$ cat src/rtl/regfile_pkg.sv
// regfile_pkg: shared constants and types for the multi-port register file
package regfile_pkg;
    localparam int XLEN_DEF  = 32;
    localparam int NREGS_DEF = 32;
    localparam int ZERO_REG  = 0;

    typedef logic [$clog2(NREGS_DEF)-1:0] reg_addr_t;

    typedef struct packed {
        logic                en;
        reg_addr_t           addr;
        logic [XLEN_DEF-1:0] data;
    } wr_port_t;
endpackage

$ cat src/rtl/regfile_mp_if.sv
// regfile_mp_if: read, write, reserve and write-back observation signals of the register file
interface regfile_mp_if
    import regfile_pkg::*;
#(
    parameter int XLEN   = XLEN_DEF,
    parameter int NREGS  = NREGS_DEF,
    parameter int NREAD  = 2,
    parameter int NWRITE = 1,
    localparam int AW    = $clog2(NREGS)
);
    logic [NREAD-1:0][AW-1:0]    rs_addr;
    logic [NREAD-1:0][XLEN-1:0]  rs_data;
    logic [NREAD-1:0]            rs_busy;
    logic [NWRITE-1:0]           wr_en;
    logic [NWRITE-1:0][AW-1:0]   wr_addr;
    logic [NWRITE-1:0][XLEN-1:0] wr_data;
    logic                        rsv_en;
    logic [AW-1:0]               rsv_addr;
    logic [NWRITE-1:0]           wb_valid;
    logic [NWRITE-1:0][AW-1:0]   wb_addr;
    logic [NWRITE-1:0][XLEN-1:0] wb_data;

    modport master (
        output rs_addr, wr_en, wr_addr, wr_data, rsv_en, rsv_addr,
        input  rs_data, rs_busy, wb_valid, wb_addr, wb_data
    );

    modport slave (
        input  rs_addr, wr_en, wr_addr, wr_data, rsv_en, rsv_addr,
        output rs_data, rs_busy, wb_valid, wb_addr, wb_data
    );
endinterface

$ cat src/rtl/regfile_scoreboard.sv
// regfile_scoreboard: per-register pending-write bits, set by reservation and cleared by writes
module regfile_scoreboard
    import regfile_pkg::*;
#(
    parameter int NREGS = NREGS_DEF,
    parameter int NREAD = 2,
    parameter int AW    = $clog2(NREGS)
) (
    input  logic                     clk,
    input  logic                     rst,
    input  logic                     rsv_en,
    input  logic [AW-1:0]            rsv_addr,
    input  logic [NREGS-1:0]         wr_hit,
    input  logic [NREAD-1:0][AW-1:0] rs_addr,
    output logic [NREAD-1:0]         busy
);
    logic [NREGS-1:0] bits;

    // a reservation outranks a same-edge write (newer producer); x0 never pends
    always_ff @(posedge clk or posedge rst) begin
        if (rst)
            bits <= '0;
        else
            for (int i = 0; i < NREGS; i++)
                bits[i] <= (i != ZERO_REG) && ((rsv_en && rsv_addr == AW'(i)) || (bits[i] && !wr_hit[i]));
    end

    // raw busy lookup per read port; bypass masking happens in the top level
    always_comb begin
        for (int k = 0; k < NREAD; k++)
            busy[k] = bits[rs_addr[k]];
    end
endmodule

$ cat src/rtl/regfile_mp.sv
// regfile_mp: parametrised multi-port register file with bypass, scoreboard and write-back observation
module regfile_mp
    import regfile_pkg::*;
#(
    parameter int XLEN   = XLEN_DEF,
    parameter int NREGS  = NREGS_DEF,
    parameter int NREAD  = 2,
    parameter int NWRITE = 1,
    parameter int BYPASS = 1,
    parameter int AW     = $clog2(NREGS)
) (
    input logic         clk,
    input logic         rst,
    regfile_mp_if.slave bus
);
    logic [XLEN-1:0]           regs [NREGS];
    logic [NWRITE-1:0]         we;
    logic [NREGS-1:0]          wr_hit;
    logic [NREAD-1:0]          sb_busy;
    logic [NWRITE-1:0]         wb_valid;
    logic [NWRITE-1:0][AW-1:0] wb_addr;

    // effective writes: x0 is dropped and port 0 loses to port 1 on the same address
    always_comb begin
        for (int p = 0; p < NWRITE; p++)
            we[p] = bus.wr_en[p] && bus.wr_addr[p] != AW'(ZERO_REG);
        if (NWRITE == 2 && bus.wr_en[NWRITE-1] && bus.wr_addr[NWRITE-1] == bus.wr_addr[0])
            we[0] = 1'b0;
    end

    // one-hot map of registers receiving an effective write this edge
    always_comb begin
        wr_hit = '0;
        for (int p = 0; p < NWRITE; p++)
            if (we[p])
                wr_hit[bus.wr_addr[p]] = 1'b1;
    end

    // storage array; resolved enables never collide so port order is irrelevant
    always_ff @(posedge clk or posedge rst) begin
        if (rst)
            for (int i = 0; i < NREGS; i++)
                regs[i] <= '0;
        else
            for (int p = 0; p < NWRITE; p++)
                if (we[p])
                    regs[bus.wr_addr[p]] <= bus.wr_data[p];
    end

    regfile_scoreboard #(
        .NREGS (NREGS),
        .NREAD (NREAD),
        .AW    (AW)
    ) u_sb (
        .clk      (clk),
        .rst      (rst),
        .rsv_en   (bus.rsv_en),
        .rsv_addr (bus.rsv_addr),
        .wr_hit   (wr_hit),
        .rs_addr  (bus.rs_addr),
        .busy     (sb_busy)
    );

    // read ports: stored value, optionally overridden by the winning same-cycle write
    always_comb begin
        logic [XLEN-1:0] rd;
        logic            hit;
        for (int k = 0; k < NREAD; k++) begin
            rd  = regs[bus.rs_addr[k]];
            hit = 1'b0;
            for (int p = 0; p < NWRITE; p++)
                if (BYPASS != 0 && we[p] && bus.wr_addr[p] == bus.rs_addr[k]) begin
                    rd  = bus.wr_data[p];
                    hit = 1'b1;
                end
            bus.rs_data[k] = rst ? '0 : rd;
            bus.rs_busy[k] = !rst && sb_busy[k] && !hit && bus.rs_addr[k] != AW'(ZERO_REG);
        end
    end

    // observation registers capture which writes committed on this edge
    always_ff @(posedge clk or posedge rst) begin
        if (rst) begin
            wb_valid <= '0;
            wb_addr  <= '0;
        end else begin
            wb_valid <= we;
            for (int p = 0; p < NWRITE; p++)
                wb_addr[p] <= we[p] ? bus.wr_addr[p] : '0;
        end
    end

    // committed value is read back from the array rather than copied from the input
    always_comb begin
        for (int p = 0; p < NWRITE; p++)
            bus.wb_data[p] = wb_valid[p] ? regs[wb_addr[p]] : '0;
    end

    assign bus.wb_valid = wb_valid;
    assign bus.wb_addr  = wb_addr;
endmodule
$ cat src/flat_wrapper.sv
// flat-port wrapper written by rule: the top's interface ports become plain ports
module regfile_mp_flat import regfile_pkg::*;
#(
    parameter int XLEN   = XLEN_DEF,
    parameter int NREGS  = NREGS_DEF,
    parameter int NREAD  = 2,
    parameter int NWRITE = 1,
    parameter int BYPASS = 1,
    parameter int AW     = $clog2(NREGS)
)
  (clk, rst, bus_rs_addr, bus_wr_en, bus_wr_addr, bus_wr_data, bus_rsv_en, bus_rsv_addr, bus_rs_data, bus_rs_busy, bus_wb_valid, bus_wb_addr, bus_wb_data);
  regfile_mp_if #(.XLEN(XLEN), .NREGS(NREGS), .NREAD(NREAD), .NWRITE(NWRITE)) bus_i ();
  input logic clk;
  input logic rst;
  input wire logic [$bits(bus_i.rs_addr)-1:0] bus_rs_addr;
  input wire logic [$bits(bus_i.wr_en)-1:0] bus_wr_en;
  input wire logic [$bits(bus_i.wr_addr)-1:0] bus_wr_addr;
  input wire logic [$bits(bus_i.wr_data)-1:0] bus_wr_data;
  input wire logic [$bits(bus_i.rsv_en)-1:0] bus_rsv_en;
  input wire logic [$bits(bus_i.rsv_addr)-1:0] bus_rsv_addr;
  output wire logic [$bits(bus_i.rs_data)-1:0] bus_rs_data;
  output wire logic [$bits(bus_i.rs_busy)-1:0] bus_rs_busy;
  output wire logic [$bits(bus_i.wb_valid)-1:0] bus_wb_valid;
  output wire logic [$bits(bus_i.wb_addr)-1:0] bus_wb_addr;
  output wire logic [$bits(bus_i.wb_data)-1:0] bus_wb_data;
  assign bus_i.rs_addr = bus_rs_addr;
  assign bus_i.wr_en = bus_wr_en;
  assign bus_i.wr_addr = bus_wr_addr;
  assign bus_i.wr_data = bus_wr_data;
  assign bus_i.rsv_en = bus_rsv_en;
  assign bus_i.rsv_addr = bus_rsv_addr;
  assign bus_rs_data = bus_i.rs_data;
  assign bus_rs_busy = bus_i.rs_busy;
  assign bus_wb_valid = bus_i.wb_valid;
  assign bus_wb_addr = bus_i.wb_addr;
  assign bus_wb_data = bus_i.wb_data;
  regfile_mp #(.XLEN(XLEN), .NREGS(NREGS), .NREAD(NREAD), .NWRITE(NWRITE), .BYPASS(BYPASS), .AW(AW)) u_core (.clk(clk), .rst(rst), .bus(bus_i));
endmodule
$ cat config.mk
export PLATFORM = asap7
export DESIGN_NAME = regfile_mp_flat
export DESIGN_NICKNAME = d
export VERILOG_FILES = /design/src/rtl/regfile_pkg.sv /design/src/rtl/regfile_mp_if.sv /design/src/rtl/regfile_scoreboard.sv /design/src/rtl/regfile_mp.sv /design/src/flat_wrapper.sv
export SDC_FILE = /design/constraint.sdc
export NUM_CORES = 2
export LEC_CHECK = 0
export BUFFER_PORTS_ARGS = -buffer_cell BUFx4_ASAP7_75t_R
export CORE_MARGIN = 1
export CORE_UTILIZATION = 49
export CORNER = TC
export DETAILED_ROUTE_END_ITERATION = 12
export GPL_TIMING_DRIVEN = 0
export PLACE_DENSITY = 0.68
export SLEW_MARGIN = 20
export SYNTH_ARGS = -nofsm -noshare
export SYNTH_HDL_FRONTEND = slang
export SYNTH_SLANG_ARGS = --single-unit
$ cat constraint.sdc
# times in ps, capacitances in fF
create_clock -name clk -period 5720 [get_ports clk]
set_input_delay 1144 -clock clk [delete_from_list [all_inputs] [get_ports clk]]
set_output_delay 1144 -clock clk [all_outputs]
set_load 5 [all_outputs]
==> reports/results.tsv <==
stage	metric	value	unit
run_status	outcome	completed	
cts	h-tree-depth	2	
detailed_routing	drc	0	
global_routing	grt_pass1_vias	91061	
cts	cts_sinks	1029	
logic_synthesis	synth-seq-cells	1029	
worst_setup_path	endpoint_kind	primary output	
worst_setup_path	r2r_cells	3	
die	die_width	49.9	µm
placed_design	gp_congestion	0.841	
cells_and_area	areaGrowthSynthToFinish	10.0	%
power	pwr-share-clk	24.6	%
cts	cts_resized	0	
power	p_switching	0.309	mW
worst_setup_path	crit_slowest_cell	AND3x1	
placed_design	post-place-ws	2991	ps
logic_synthesis	syn_inst	9128	
detailed_routing	first_iter_violations	5566	
global_routing	grt_usage	28.8	%
global_routing	grt_pass1_wl	78700	µm
power	p_sw_share	36.8	%
detailed_routing	route.m4.wl	15400	µm
placed_design	dp_hpwl	47400	µm
logic_synthesis	yosysSeqAreaShare	34.7	%
sta	relSlewSlack	20.2	%
detailed_routing	routed_wl	63100	µm
worst_setup_path	worstPathRequired	4576	ps
cts	path_clk_slew	15	ps
cts	cts_root_buffer	BUFx16f	
worst_setup_path	cp_max_fo	78	
logic_synthesis	syn-cell-area	1120	µm²
logic_synthesis	yosys.area.top_type	DFFASRHQNx1	
worst_setup_path	arrival	1620	ps
sta	period_share	48.3	%
sta	finalWorstSetupSlack	2956	ps
sta	tns	0	ps
logic_synthesis	synth_top_area_share	34.7	%
placed_design	post_dp_cell_area	1200	µm²
worst_setup_path	cp_cell_sequence	BUFx4 > INVx8 > BUFx24 > BUFx24 > AND3x1 > BUFx2 > AO32x1 > OR2x2 > BUFx4	
logic_synthesis	synth_cell_type_count	33	
sta	finalMaxSlewViolations	0	
die	die_h	49.9	µm
cts	cts_tree	done	
detailed_routing	wl_per_cell	5.80	µm
cells_and_area	antenna_cells	0	
cts	clock_latency	111	ps
power	p_total	0.841	mW
power	p_int	0.531	mW
cts	hold_buffers	0	
die	die_area	2490	µm²
detailed_routing	drt-pass1-iter-count	8	
sta	finalSetupViolations	0	
global_routing	overflow	0	
sta	max_freq	362	MHz
power	ir_drop	577	µV
worst_setup_path	crit_cells	9	
worst_setup_path	critical_path_class	input pin to primary output	
cells_and_area	nNetsFinal	10441	
cells_and_area	final_common_cell	NAND2x1	
logic_synthesis	yosys-top-cells-area	DFFASRHQNx1 35%, NAND2x1 14%, OA211x2 13%, OA21x2 11%, AO21x1 7.5%	
cts	numCtsBuffers	60	
sta	timing_hold_violations_final	0	
cells_and_area	layout-drive-gt1-share	38.2	%
detailed_routing	vias_per_cell	11.0	
die	core_area	2290	µm²
cells_and_area	final_cell_mix	1790 x NAND2x1, 1299 x OA211x2, 1245 x OA21x2	
global_routing	grt_max_degree	82	
die	ios	160	
detailed_routing	postRouteAntennaNets	0	
worst_setup_path	cpPeakStageDelay	75	ps
sta	rsz0062_at_grt	no	
hold_path	hold_path.class	flip-flop to flip-flop	
sta	worst_slew_pin_slew	255	ps
cts	clockBufferDepth	3	
logic_synthesis	yosys_warnings	1	
run	cap_violations	0	
power	combinationalPowerShare	38.5	%
sta	skew	0	ps
power	p_seq_share	36.9	%
sta	period_minus_slack	2764	ps
detailed_routing	via_count	119421	
detailed_routing	m3_length	25700	µm
die	start_util	49.2	%
placed_design	io_buffer_count	153	
power	power_density	680	nW/µm²
logic_synthesis	synth.avg_cell_area	0.123	µm²
cells_and_area	design_area	1240	µm²
cts	postCtsSetupRepairBufs	0	
power	power.leakage	913	nW
worst_setup_path	cp_num_buf_inv	6	
worst_setup_path	critical_path.top_delay_family	buffers and inverters	
worst_setup_path	critPathLaunchType	input pin	
detailed_routing	m2_length	13800	µm
die	num_rows	177	
hold_path	holdPathStages	2	
[per-layer routing]
metal  GRT usage (%)  share of wire (%)  up-vias
M2              49.4                 22    60928
M3              50.9                 41    18615
M5              18.2                 11      984
M6              1.07                1.7       71
M4              25.3                 24     5564
M7             0.181               0.16        -
M1                 -                  -    33259
[per-stage QoR]
step / hold WS, ps / std cells / util [%]
floorplan: 68.8 / 10156 / -
global placement: 70.5 / 10752 / 52.4
detailed placement: 70.2 / 10766 / 52.7
CTS: 70.4 / 10879 / 54.1
global route: 71.5 / 10879 / 54.1
finish: 70.2 / 10879 / 54.1
[cells in the mapped netlist]
library cell / count
OR5x1: 1
DFFASRHQNx1: 1029
NAND3x1: 1
OR4x1: 172
OAI22x1: 29
BUFx6f: 15
BUFx3: 125
AND2x2: 74
BUFx2: 815
NAND2x2: 2
OR2x2: 65
AO33x2: 9
NOR2x1: 178
XNOR2x2: 10
AOI21x1: 2
AO32x1: 108
BUFx12f: 3
OA211x2: 1299
INVx2: 5
AO221x1: 65
AND3x1: 80
AND2x4: 3
AOI22x1: 9
BUFx4f: 26
NAND2x1: 1790
BUFx4: 1
AO22x2: 8
AND5x1: 2
AO21x1: 962
TIEHIx1: 1
OR3x1: 219
OA21x2: 1245
INVx1: 775
[power by group through the flow]
| stage | Combinational (mW) | Clock, mW | Sequential [mW] |
|---|---|---|---|
| floorplan | 0.249 | 0 | 0.309 |
| global placement | 0.303 | 0 | 0.321 |
| detailed placement | 0.308 | 0 | 0.312 |
| CTS | 0.309 | 0.203 | 0.308 |
| global route | 0.324 | 0.209 | 0.311 |
| finish | 0.324 | 0.207 | 0.310 |
[area by class of cell]
type | instances | area, µm²
fill | 12519 | 1050
buffer | 985 | 76.5
timing repair buffer | 167 | 21.7
clock buffer | 80 | 29.5
tie | 1029 | 45.0
multi-input combinational | 6333 | 624
inverter | 780 | 34.3
sequential | 1029 | 390
tap | 443 | 12.9
clock inverter | 33 | 3.66
[cells by family after synthesis]
logic type	count (synthesis)	synth area share, %
other cells	1	0.00389
xor+xnor	10	0.143
buf+inv	1765	9.84
simple gates	2587	20.4
flops	1029	34.7
compound gates	3736	34.9
[state kept, by name (all words and copies together), names as in the netlist]
name                 flops
u_core.regs            992
u_core.bus.wb_addr       5
u_core.u_sb.bits        31
u_core.bus.wb_valid      1
[path summary, 6_finish.rpt]
path                                               from                      endpoint  slack, ps
hold reg to reg            u_core.regs[484]$_DFFE_PP0P_  u_core.regs[484]$_DFFE_PP0P_         70
setup reg to reg           u_core.regs[299]$_DFFE_PP0P_  u_core.regs[299]$_DFFE_PP0P_       5538
max in group asynchronous                           rst  u_core.regs[883]$_DFFE_PP0P_       4207
hold / removal             u_core.regs[484]$_DFFE_PP0P_  u_core.regs[484]$_DFFE_PP0P_         70
setup / recovery                                    rst               bus_rs_data[24]       2956
min in group asynchronous                           rst   u_core.regs[34]$_DFFE_PP0P_       1059
[tightest hold or removal path: stages (launching register included)]
cell and delay, ps:
DFFASRHQNx1 58, NAND2x1 10, OA21x2 16
No activity file was read; power rests on OpenSTA's default activity.
